**src/rtl/pc_redirect_ctrl.sv**
```systemverilog
// Fetch-stage PC owner: selects next PC, issues registered flush pulses, one-cycle redirect window.
// Optional branch/jump/flush counters are built when PC_BRANCH_STATS_EN is defined.
module pc_redirect_ctrl #(
    parameter int unsigned         ADDR_W     = 32,
    parameter logic [ADDR_W-1:0]   RESET_PC   = '0,
    parameter logic [ADDR_W-1:0]   EXC_VECTOR = ADDR_W'(32'h0000_0180)
) (
    input  logic              clock,
    input  logic              reset_n,
    input  logic              branch_taken,
    input  logic [ADDR_W-1:0] branch_target,
    input  logic              jump,
    input  logic [ADDR_W-1:0] jump_target,
    input  logic              stall,
    output logic [ADDR_W-1:0] pc,
    output logic [ADDR_W-1:0] pc_plus4,
    output logic              if_id_flush,
    output logic              id_ex_flush,
    output logic              addr_err
`ifdef PC_BRANCH_STATS_EN
    ,
    output logic [15:0]       taken_cnt,
    output logic [15:0]       jump_cnt,
    output logic [15:0]       flush_cnt
`endif
);

    typedef enum logic {
        RUN,
        REDIRECT
    } state_t;

    state_t            state;
    logic [ADDR_W-1:0] sel_target;
    logic              misaligned;

    assign pc_plus4 = pc + ADDR_W'(4);

    always_comb begin
        sel_target = branch_taken ? branch_target : jump_target;
        misaligned = (sel_target[1:0] != 2'b00);
    end

    always_ff @(posedge clock or negedge reset_n) begin
        if (!reset_n) begin
            state       <= RUN;
            pc          <= RESET_PC;
            if_id_flush <= 1'b0;
            id_ex_flush <= 1'b0;
            addr_err    <= 1'b0;
        end else begin
            if_id_flush <= 1'b0;
            id_ex_flush <= 1'b0;
            addr_err    <= 1'b0;
            case (state)
                RUN: begin
                    // A redirect overrides stall; branch beats jump and the jump is simply dropped.
                    if (branch_taken || jump) begin
                        pc          <= misaligned ? EXC_VECTOR : sel_target;
                        if_id_flush <= 1'b1;
                        id_ex_flush <= branch_taken;
                        addr_err    <= misaligned;
                        state       <= REDIRECT;
                    end else if (!stall) begin
                        pc <= pc_plus4;
                    end
                end
                REDIRECT: begin
                    // Requests here come from squashed instructions and are ignored.
                    if (!stall) begin
                        pc <= pc_plus4;
                    end
                    state <= RUN;
                end
                default: state <= RUN;
            endcase
        end
    end

`ifdef PC_BRANCH_STATS_EN
    always_ff @(posedge clock or negedge reset_n) begin
        if (!reset_n) begin
            taken_cnt <= '0;
            jump_cnt  <= '0;
            flush_cnt <= '0;
        end else begin
            if (state == RUN && branch_taken && taken_cnt != '1) begin
                taken_cnt <= taken_cnt + 16'd1;
            end
            if (state == RUN && !branch_taken && jump && jump_cnt != '1) begin
                jump_cnt <= jump_cnt + 16'd1;
            end
            if (if_id_flush && flush_cnt != '1) begin
                flush_cnt <= flush_cnt + 16'd1;
            end
        end
    end
`endif

endmodule

```
**config.mk**
```make
export PLATFORM = asap7
export DESIGN_NAME = pc_redirect_ctrl
export DESIGN_NICKNAME = d
export VERILOG_FILES = /design/src/rtl/pc_redirect_ctrl.sv
export SDC_FILE = /design/constraint.sdc
export NUM_CORES = 1
export LEC_CHECK = 0
export ABC_AREA = 1
export BUFFER_PORTS_ARGS = -buffer_cell BUFx4_ASAP7_75t_R
export CAP_MARGIN = 0
export CORE_MARGIN = 1.2
export CORE_UTILIZATION = 35
export CORNER = WC
export CTS_CLUSTER_SIZE = 8
export DETAILED_ROUTE_END_ITERATION = 7
export GPL_ROUTABILITY_DRIVEN = 0
export PLACE_DENSITY = 0.69
export SLEW_MARGIN = 20
export SYNTH_ARGS = -nofsm -noshare
export SYNTH_HDL_FRONTEND = slang
export SYNTH_SLANG_ARGS = --single-unit
```
**constraint.sdc**
```tcl
# times in ps, capacitances in fF
create_clock -name clock -period 445 [get_ports clock]
set_clock_uncertainty 5 [all_clocks]
set_input_delay 44.5 -clock clock [delete_from_list [all_inputs] [get_ports clock]]
set_output_delay 44.5 -clock clock [all_outputs]
set_load 5 [all_outputs]
```
==> run_results.csv, run 1 <==
group,metric,value,unit
sta,final.min_clock_period,516,ps
sta,fin_ws,-70.7,ps
worst_setup_path,cp-start-kind,"register",
grt,first_global_vias,4687,
floorplan,start_util,0.365,
clocking,cts_buffer_depth,2,
synthesis,yosysTopAreaCell,"DFFASRHQNx1",
worst_setup_path,cp.required,396,ps
finish,layout.nets,754,
sta,whs,20.4,ps
floorplan,fp.dieH,14.4,microns
clocking,cts_tree,"built",
pwr,powerDensity,4860,mW/mm^2
synthesis,syn_area_per_cell,0.115,sq um
worst_setup_path,cp_cell_sequence,"NOR2x1 -> NAND2x1 -> NOR2x2 -> NAND2x2 -> BUFx3 -> XOR2x2 -> BUFx6f",
grt,grt-busiest-layer,"M3",
drt,wl_per_cell,1.90,microns
grt,track_usage,0.0846,
worst_setup_path,crit_arrival,466,ps
placed_design,place_inst,701,
synthesis,yosysSeqAreaShare,0.247,
synthesis,ys_ff_latch,33,
placed_design,hpwl,1180,microns
sta,grt_setup_unrepaired,"true",
finish,final_layout_size_suffix_gt1_frac,0.519,
worst_hold_path,hold_class,"primary input to register",
grt,use_m3,0.181,
finish,n_fill_cell,773,
pwr,finalPower,375,uW
finish,area_delta_synth_final,52.8,%
clocking,clk_latency,81,ps
drt,routed_wl,1470,microns
grt,grt_first_pass_wirelength,2280,microns
sta,worst_slew_pin_slew,225,ps
sta,hold_violations,0,
floorplan,die_area,208,sq um
pwr,p_leak,927,nW
finish,final_cells,772,
placed_design,port_buffers,131,
sta,relSlewSlack,0.296,
run_status,outcome,"finished, violations left",
synthesis,synth_cells,440,
grt,gr-usage-m4,0.0372,
finish,diodes,0,
worst_setup_path,worstPathMaxFanout,5,
worst_setup_path,cp_slowest_cell,"DFFASRHQNx1",
synthesis,netlist.area_leader.share,0.247,
placed_design,placed_cell_area,69.4,sq um
clocking,cts.clk_slew.worst_paths,35,ps
floorplan,die_x,14.4,microns
worst_setup_path,end_kind,"primary output",
synthesis,synth.area.top_cells,"DFFASRHQNx1, NAND2x1, AOI21x1",
grt,use_m2,0.169,
clocking,htreeDepth,2,
drt,vias_per_cell,6.07,
worst_setup_path,worst_path_largest_cell_delay,115,ps
drt,ant_nets,0,
floorplan,io_pins,136,
floorplan,num_rows,43,
sta,fin_crit_sh,1.16,
drt,vias,4683,
clocking,cts_sinks,33,
worst_setup_path,crit_type,"register to primary output",
grt,grt_max_degree,37,
drt,drc,0,
sta,finalMaxSlewViolations,0,
flow_run,maxCapViolCount,0,
pwr,max-vdd-ir-drop,1520,uV
drt,drt-initial-drc-count,45,
finish,post-route-util,0.558,
clocking,cts-root-buf,"BUFx4",
floorplan,core,139,sq um
clocking,cts_buffers,5,
synthesis,synth_area,50.6,sq um
sta,clock.fmax,1940,MHz
finish,stdcell_area,77.3,sq um
synthesis,synthDistinctLibCells,28,
grt,grt_overflow,0,
sta,timing.final.setup_violations,26,
synthesis,yosys_warnings,1,
drt,dr.pass1.iters,4,
run_status,violations,"negative setup slack",
==> through the flow <==
stage          TNS (ps)  setup WS, ps
3_5_place_dp          0          15.8
6_report          -1140         -70.7
3_3_place_gp          0          14.5
5_1_grt           -1515         -84.9
2_1_floorplan      -244         -17.6
4_1_cts           -1027         -61.7
==> state kept, by name, summed over array words and instances (netlist names) <==
name / flops
addr_err: 1
id_ex_flush: 1
if_id_flush: 1
pc: 30
==> path summary, 6_finish.rpt <==
kind / startpoint / endpoint / slack, ps / cells past startpoint
worst max-delay path: pc[7]$_DFF_PN0_ / pc_plus4[11] / -71 / 7
worst min-delay path: branch_target[22] / pc[22]$_DFF_PN0_ / 20 / 4
worst max register to register: pc[7]$_DFF_PN0_ / pc[11]$_DFF_PN0_ / -9 / 9
worst min register to register: if_id_flush$_DFF_PN0_ / id_ex_flush$_DFF_PN0_ / 112 / 1
max in group asynchronous: reset_n / pc[23]$_DFF_PN0_ / 372 / 3
min in group asynchronous: reset_n / pc[28]$_DFF_PN0_ / 21 / 3
==> layout by cell type (no fill, tap or decap), drive strengths merged <==
cell type	count
OR3	2
NOR2	53
TIELO	4
OAI22	1
TIEHI	33
NAND3	12
NAND2	77
INV	56
OA21	22
XOR2	15
OR2	5
AO21	41
AOI21	37
AOI22	2
AO22	2
AND3	1
BUF	234
NOR3	2
OAI21	21
AND2	33
DFFASRHQN	33
==> cells by family (layout without fill, tap and decap cells) <==
logic type | Yosys count | in the layout | synth area share
xor+xnor | 15 | 15 | 0.0475
buf+inv | 79 | 290 | 0.0873
other cells | 2 | 37 | 0.00173
flops | 33 | 33 | 0.247
simple gates | 185 | 185 | 0.353
compound gates | 126 | 126 | 0.264
==> what timing repair did <==
action	in CTS	in global routing
resized for setup	70	14
hold buffers	4	1
setup endpoints to repair	24	27
cloned	0	0
hold endpoints to repair	36	3
setup buffers	43	15
pin swaps	53	36
==> cell type report <==
class / count / area [sq um] / area share
Timing Repair Buffer: 228 / 21.9 / 0.283
Multi-Input combinational cell: 326 / 35.4 / 0.458
Clock inverter: 2 / 0.160 / 0.00207
Tie cell: 37 / 1.62 / 0.0209
Inverter: 54 / 2.55 / 0.0330
Sequential cell: 33 / 12.5 / 0.162
Tap cell: 86 / 2.51 / 0.0324
Clock buffer: 6 / 0.685 / 0.00886
==> cells in the mapped netlist, drive strengths merged <==
library cell  number
AND3               1
OR2                5
NAND2             77
INV               54
TIEHI              1
AO21              41
AO22               2
NOR2              53
TIELO              1
AOI22              2
NOR3               2
AOI21             37
OA21              22
XOR2              15
AND2              33
OAI21             21
NAND3             12
OR3                2
BUF               25
OAI22              1
DFFASRHQN         33
==> critical path, delay by kind of cell (launching register included) <==
family	cells	cell delay (ps)
buffers and inverters	2	66
DFF	1	115
and+or+nand+nor	4	149
xor gates and xnor gates	1	53
==> power by group <==
part	switching (mW)	internal (mW)	total, mW
clock network	0.0263	0.0234	0.0498
registers	0.0136	0.0697	0.0834
logic	0.124	0.117	0.242
==> routing by layer <==
layer  vias to the layer above  routed length, microns
M6                           0                       0
M2                        2484                     513
M7                           -                       0
M4                          72                     155
M5                           0                      69
M1                        1838                       -
M3                         289                     730
Note: power is estimated with default switching activity, not from simulation.
==> inputs of run 2 (changes only) <==
--- a/config.mk
+++ b/config.mk
@@ -5,7 +5,7 @@
 export SDC_FILE = /design/constraint.sdc
 export NUM_CORES = 1
 export LEC_CHECK = 0
-export ABC_AREA = 1
+export ABC_AREA = 0
 export BUFFER_PORTS_ARGS = -buffer_cell BUFx4_ASAP7_75t_R
 export CAP_MARGIN = 0
 export CORE_MARGIN = 1.2
@@ -14,7 +14,7 @@
 export CTS_CLUSTER_SIZE = 8
 export DETAILED_ROUTE_END_ITERATION = 7
 export GPL_ROUTABILITY_DRIVEN = 0
-export PLACE_DENSITY = 0.69
+export PLACE_DENSITY = 0.71
 export SLEW_MARGIN = 20
 export SYNTH_ARGS = -nofsm -noshare
 export SYNTH_HDL_FRONTEND = slang
==> run_results.csv, run 2 <==
group,metric,value,unit
synthesis,synthTopCellsByCount,"INVx1, AND2x2, AO21x1, DFFASRHQNx1, BUFx2",
clocking,cts_sinks,33,
sta,relSlewSlack,0.591,
placed_design,place_inst,603,
worst_setup_path,worstPathMaxFanout,6,
synthesis,synth.most_common_cell,"INVx1",
drt,drt-initial-drc-count,99,
sta,worst_slew_pin_slew,131,ps
synthesis,dominantRegCellSynth,"DFFASRHQNx1",
floorplan,num_rows,39,
pwr,p_leak,955,nW
drt,drc,0,
finish,diodes,0,
grt,first_global_vias,4004,
drt,routed_wl,1270,microns
synthesis,synth.area.top_cells,"DFFASRHQNx1, XNOR2x2, AND2x2",
grt,grt_first_pass_wirelength,2000,microns
floorplan,core,113,sq um
worst_setup_path,cp-endpoint,"pc_plus4[21]",
floorplan,start_util,0.363,
synthesis,synth_cells,333,
clocking,cts_buffers,5,
synthesis,synth_comb_area_leader,"compound AO/OA/AOI/OAI gates",
worst_setup_path,end_kind,"primary output",
finish,area_delta_synth_final,58.3,%
sta,fin_ws,-142,ps
worst_setup_path,critPathLaunch,"pc[14]$_DFF_PN0_",
clocking,clk_latency,82,ps
synthesis,yosysTopAreaCell,"DFFASRHQNx1",
worst_hold_path,hold_class,"primary input to async pin",
worst_setup_path,cp_slowest_cell,"DFFASRHQNx1",
sta,fin_crit_sh,1.32,
run_status,outcome,"finished, violations left",
pwr,p_sw,110,uW
sta,finalMaxSlewViolations,0,
synthesis,synth-compound-area-share,0.237,
floorplan,io_pins,136,
worst_setup_path,cp.depth,6,
worst_setup_path,worst_path_largest_cell_delay,101,ps
finish,final_cells,635,
flow_run,maxCapViolCount,0,
placed_design,port_buffers,131,
sta,hold_violations,1,
clocking,cts_buffer_depth,2,
placed_design,dp_slack,-70.9,ps
grt,grt_overflow,0,
synthesis,yosysSeqAreaShare,0.305,
pwr,swShare,0.403,
finish,largest_register_ffs,30,
floorplan,fp.dieH,13.2,microns
worst_setup_path,crit_type,"register to primary output",
synthesis,synth_xor_area_frac,0.114,
drt,vias,3979,
worst_setup_path,cp-start-kind,"register",
worst_setup_path,cp_cell_sequence,"OR5x2 -> OR5x1 -> OR3x1 -> OR2x2 -> XNOR2x2 -> BUFx6f",
sta,whs,-1.04,ps
worst_setup_path,cp_top_family,"simple AND/OR/NAND/NOR gates",
finish,largest_register,"pc",
grt,grt_max_degree,34,
pwr,seq_power_share,0.237,
run_status,violations,"negative hold slack, negative setup slack",
pwr,max-vdd-ir-drop,1970,uV
finish,layout.nets,625,
sta,clock.fmax,1700,MHz
worst_setup_path,path_buf_inv,1,
clocking,cts_tree,"built",
synthesis,yosys.area_share.adder,0,
clocking,htreeDepth,2,
drt,ant_nets,0,
placed_design,hpwl,998,microns
worst_setup_path,cp.required,396,ps
synthesis,synthSimpleGateAreaFrac,0.236,
sta,grt_setup_unrepaired,"true",
sta,final.min_clock_period,587,ps
drt,wl_per_cell,2.00,microns
synthesis,synth_area,41.1,sq um
synthesis,syn_area_per_cell,0.123,sq um
clocking,cts-root-buf,"BUFx4",
finish,final_common_cell,"BUFx4",
worst_setup_path,crit_arrival,538,ps
floorplan,die_x,13.2,microns
synthesis,netlist.area_leader.share,0.305,
drt,dr.pass1.iters,4,
pwr,p_clk_frac,0.184,
sta,timing.final.setup_violations,45,
synthesis,ys_ff_latch,33,
synthesis,synthDistinctLibCells,32,
synthesis,yosys_warnings,1,
finish,final_layout_size_suffix_gt1_frac,0.566,
synthesis,async_flop_share,1.00,
drt,vias_per_cell,6.27,
worst_setup_path,rr_worst_depth,9,
clocking,cts.clk_slew.worst_paths,36,ps
pwr,p_comb_frac,0.580,
grt,track_usage,0.0873,
pwr,powerDensity,4180,mW/mm^2
finish,mostFrequentLayoutCells,"BUFx4, BUFx2, INVx1",
worst_setup_path,r2r_end,"pc[24]$_DFF_PN0_",
pwr,p_int,161,uW
worst_setup_path,timing.reg2reg.setup_slack,-74,ps
worst_setup_path,reg2reg_from,"pc[3]$_DFF_PN0_",
floorplan,die_area,175,sq um
## run 2: cell count changes in the layout (fill, tap and decap cells not counted), sizes merged, moves of 20 or more
cell   before  now
NOR2       53    2
XNOR2       0   27
OA21       22    2
OR3         2   22
NAND2      77    4
AOI21      37    5
## run 2: stage by stage
stage	cell area [sq um]	power, mW	util	hold WS [ps]	TNS, ps
after floorplan	43.0	0.158	-	11.3	-2173
after global placement	60.5	0.213	0.535	72.9	-1049
after detailed placement	60.5	0.214	0.535	74.2	-1173
after CTS	64.0	0.269	0.566	0.764	-3281
after global routing	65.0	0.281	0.575	0.909	-3790
final	65.0	0.272	0.575	-1.04	-3262
## run 2: worst min-delay path by stage
| stage | cells after the start | startpoint | to | slack, ps |
|---|---|---|---|---|
| finish | 2 | reset_n | pc[19]$_DFF_PN0_ | -1 |
| global route | 2 | reset_n | pc[19]$_DFF_PN0_ | 0.9 |
| CTS | 2 | reset_n | pc[19]$_DFF_PN0_ | 0.8 |
| detailed placement | 1 | reset_n | pc[19]$_DFF_PN0_ | 74 |
| global placement | 1 | reset_n | pc[22]$_DFF_PN0_ | 73 |
| floorplan | 0 | reset_n | addr_err$_DFF_PN0_ | 11 |
## run 2: cell type report
cell class | instances | area, sq um
Fill cell | 626 | 48.1
Inverter | 42 | 1.85
Multi-Input combinational cell | 223 | 24.4
Tap cell | 78 | 2.27
Tie cell | 37 | 1.62
Clock inverter | 2 | 0.160
Timing Repair Buffer | 214 | 21.5
Clock buffer | 6 | 0.685
Sequential cell | 33 | 12.5
## run 2: cells by family (layout without fill, tap and decap cells)
group	count (synthesis)	after routing
xor+xnor	29	29
compound gates	89	89
flops	33	33
other cells	2	37
simple gates	105	105
buf+inv	75	264
## run 2: power by group through the flow
stage | logic (mW) | registers (mW) | clock network [mW]
after CTS | 0.155 | 0.0645 | 0.0496
after global routing | 0.164 | 0.0650 | 0.0524
after floorplan | 0.0876 | 0.0705 | 0
after detailed placement | 0.149 | 0.0659 | 0
final | 0.158 | 0.0644 | 0.0499
after global placement | 0.148 | 0.0656 | 0
## run 2: routing by layer
metal,global-route usage,vias to the layer above,wire length (microns)
M5,0.0305,2,73
M7,0,-,0
M6,0,0,0
M2,0.178,2076,444
M1,-,1538,-
M3,0.178,289,601
M4,0.0406,74,152
## run 2: timing repair
action | 4_1_cts | 5_1_grt
setup buffers | 13 | 14
pin swaps | 30 | 23
cloned | 0 | 0
endpoints found under the hold margin | 34 | 0
hold buffers | 2 | 0
setup endpoints to repair | 45 | 49
resized for setup | 71 | 21
==> inputs of run 3 (changes only) <==
--- a/config.mk
+++ b/config.mk
@@ -15,6 +15,8 @@
 export DETAILED_ROUTE_END_ITERATION = 7
 export GPL_ROUTABILITY_DRIVEN = 0
 export PLACE_DENSITY = 0.71
+export RECOVER_POWER = 25
+export SKIP_CTS_REPAIR_TIMING = 1
 export SLEW_MARGIN = 20
 export SYNTH_ARGS = -nofsm -noshare
 export SYNTH_HDL_FRONTEND = slang
==> run_results.csv, run 3 (same netlist as run 2, synthesis figures left out) <==
group,metric,value,unit
sta,fin_tns_setup,-3440,ps
drt,vias_per_cell,6.33,
finish,mostFrequentLayoutCells,"BUFx4, BUFx2, INVx1",
clocking,cts_buffer_depth,2,
finish,largest_register_ffs,30,
grt,grt_overflow,0,
worst_setup_path,crit_arrival,537,ps
finish,n_fill_cell,627,
pwr,p_leak,925,nW
finish,final_common_cell,"BUFx4",
drt,wl_m2,445,microns
floorplan,die_x,13.2,microns
grt,grt_max_degree,34,
clocking,clk_latency,82,ps
clocking,cts-root-buf,"BUFx4",
sta,worst_slew_pin_slew,243,ps
worst_setup_path,cp-start-kind,"register",
finish,final_layout_size_suffix_gt1_frac,0.560,
floorplan,start_util,0.363,
clocking,cts.clk_slew.worst_paths,35,ps
grt,first_global_vias,3867,
finish,diodes,0,
floorplan,fp.dieH,13.2,microns
drt,ant_nets,0,
worst_setup_path,cp_slowest_cell,"DFFASRHQNx1",
drt,drc,0,
drt,routed_wl,1250,microns
worst_setup_path,end_kind,"primary output",
clocking,cts_buffers,5,
placed_design,hpwl,998,microns
pwr,max-vdd-ir-drop,1910,uV
sta,final.min_clock_period,586,ps
floorplan,num_rows,39,
worst_hold_path,hold_class,"primary input to register",
worst_setup_path,cp.required,396,ps
drt,drt-initial-drc-count,108,
flow_run,maxCapViolCount,0,
sta,whs,21.8,ps
drt,wl_m3,591,microns
placed_design,place_inst,603,
finish,largest_register,"pc",
clocking,cts_sinks,33,
worst_setup_path,crit_type,"register to primary output",
floorplan,core,113,sq um
sta,hold_violations,0,
sta,relSlewSlack,0.240,
run_status,violations,"negative setup slack",
drt,wl_per_cell,1.99,microns
floorplan,die_area,175,sq um
worst_setup_path,worst_path_largest_cell_delay,103,ps
drt,dr.pass1.iters,4,
drt,wl_m4,142,microns
finish,final_cells,628,
floorplan,io_pins,136,
sta,fin_ws,-141,ps
sta,timing.final.setup_violations,46,
sta,clock.fmax,1710,MHz
worst_setup_path,worstPathMaxFanout,6,
run_status,outcome,"finished, violations left",
sta,grt_setup_unrepaired,"true",
sta,finalMaxSlewViolations,0,
clocking,cts_tree,"built",
sta,fin_crit_sh,1.32,
grt,grt_first_pass_wirelength,1930,microns
grt,track_usage,0.0850,
clocking,htreeDepth,2,
worst_setup_path,cp_cell_sequence,"OR5x2 -> OR5x1 -> OR3x1 -> OR2x2 -> XNOR2x2 -> BUFx6f",
placed_design,port_buffers,131,
drt,vias,3974,
finish,area_delta_synth_final,56.1,%
finish,layout.nets,618,
pwr,powerDensity,4200,mW/mm^2
## run 3: changes by cell type in the layout (fill, tap and decap cells not counted), sizes merged
cell  previous run  this run
BUF            220       213
## run 3: layer usage
metal  up-vias  track usage
M1        1524            -
M2        2083        0.174
M3         285        0.171
M4          80       0.0397
M5           2       0.0310
M6           0            0
M7           -            0
## run 3: worst paths after layout
| check | startpoint | end | slack, ps | cells past startpoint |
|---|---|---|---|---|
| min in group asynchronous | reset_n | pc[19]$_DFF_PN0_ | 24 | 2 |
| min reg2reg | if_id_flush$_DFF_PN0_ | pc[5]$_DFF_PN0_ | 139 | 2 |
| max reg2reg | pc[3]$_DFF_PN0_ | pc[28]$_DFF_PN0_ | -63 | 7 |
| min | jump_target[10] | pc[10]$_DFF_PN0_ | 22 | 3 |
| max in group asynchronous | reset_n | pc[4]$_DFF_PN0_ | 358 | 2 |
| max | pc[12]$_DFF_PN0_ | pc_plus4[21] | -141 | 6 |
## run 3: through the flow
stage / total power, mW / worst slack, ps / instance area [sq um] / utilization
2_1_floorplan: 0.158 / -104 / 43.0 / -
4_1_cts: 0.263 / -166 / 61.3 / 0.542
3_3_place_gp: 0.213 / -65.7 / 60.5 / 0.535
5_1_grt: 0.279 / -159 / 64.1 / 0.567
6_report: 0.269 / -141 / 64.1 / 0.567
3_5_place_dp: 0.214 / -70.9 / 60.5 / 0.535
## run 3: cell type report
class,count,area (sq um),area share
Multi-Input combinational cell,223,24.4,0.380
Clock inverter,2,0.160,0.00250
Sequential cell,33,12.5,0.195
Tie cell,37,1.62,0.0252
Timing Repair Buffer,207,20.6,0.322
Tap cell,78,2.27,0.0355
Clock buffer,6,0.685,0.0107
Inverter,42,1.85,0.0289
## run 3: worst max-delay path: cells and delay by family, from the launching register on
kind | cells | cell delay, ps
XOR/XNOR | 1 | 44
flip-flops | 1 | 103
AND/OR/NAND/NOR | 4 | 278
buffers and inverters | 1 | 28
## run 3: report_power, final
part	switching, mW	leakage [nW]	total (mW)	internal [mW]
clock	0.0262	14.0	0.0496	0.0234
combinational	0.0776	842	0.155	0.0769
sequential	0.00503	68.8	0.0644	0.0593
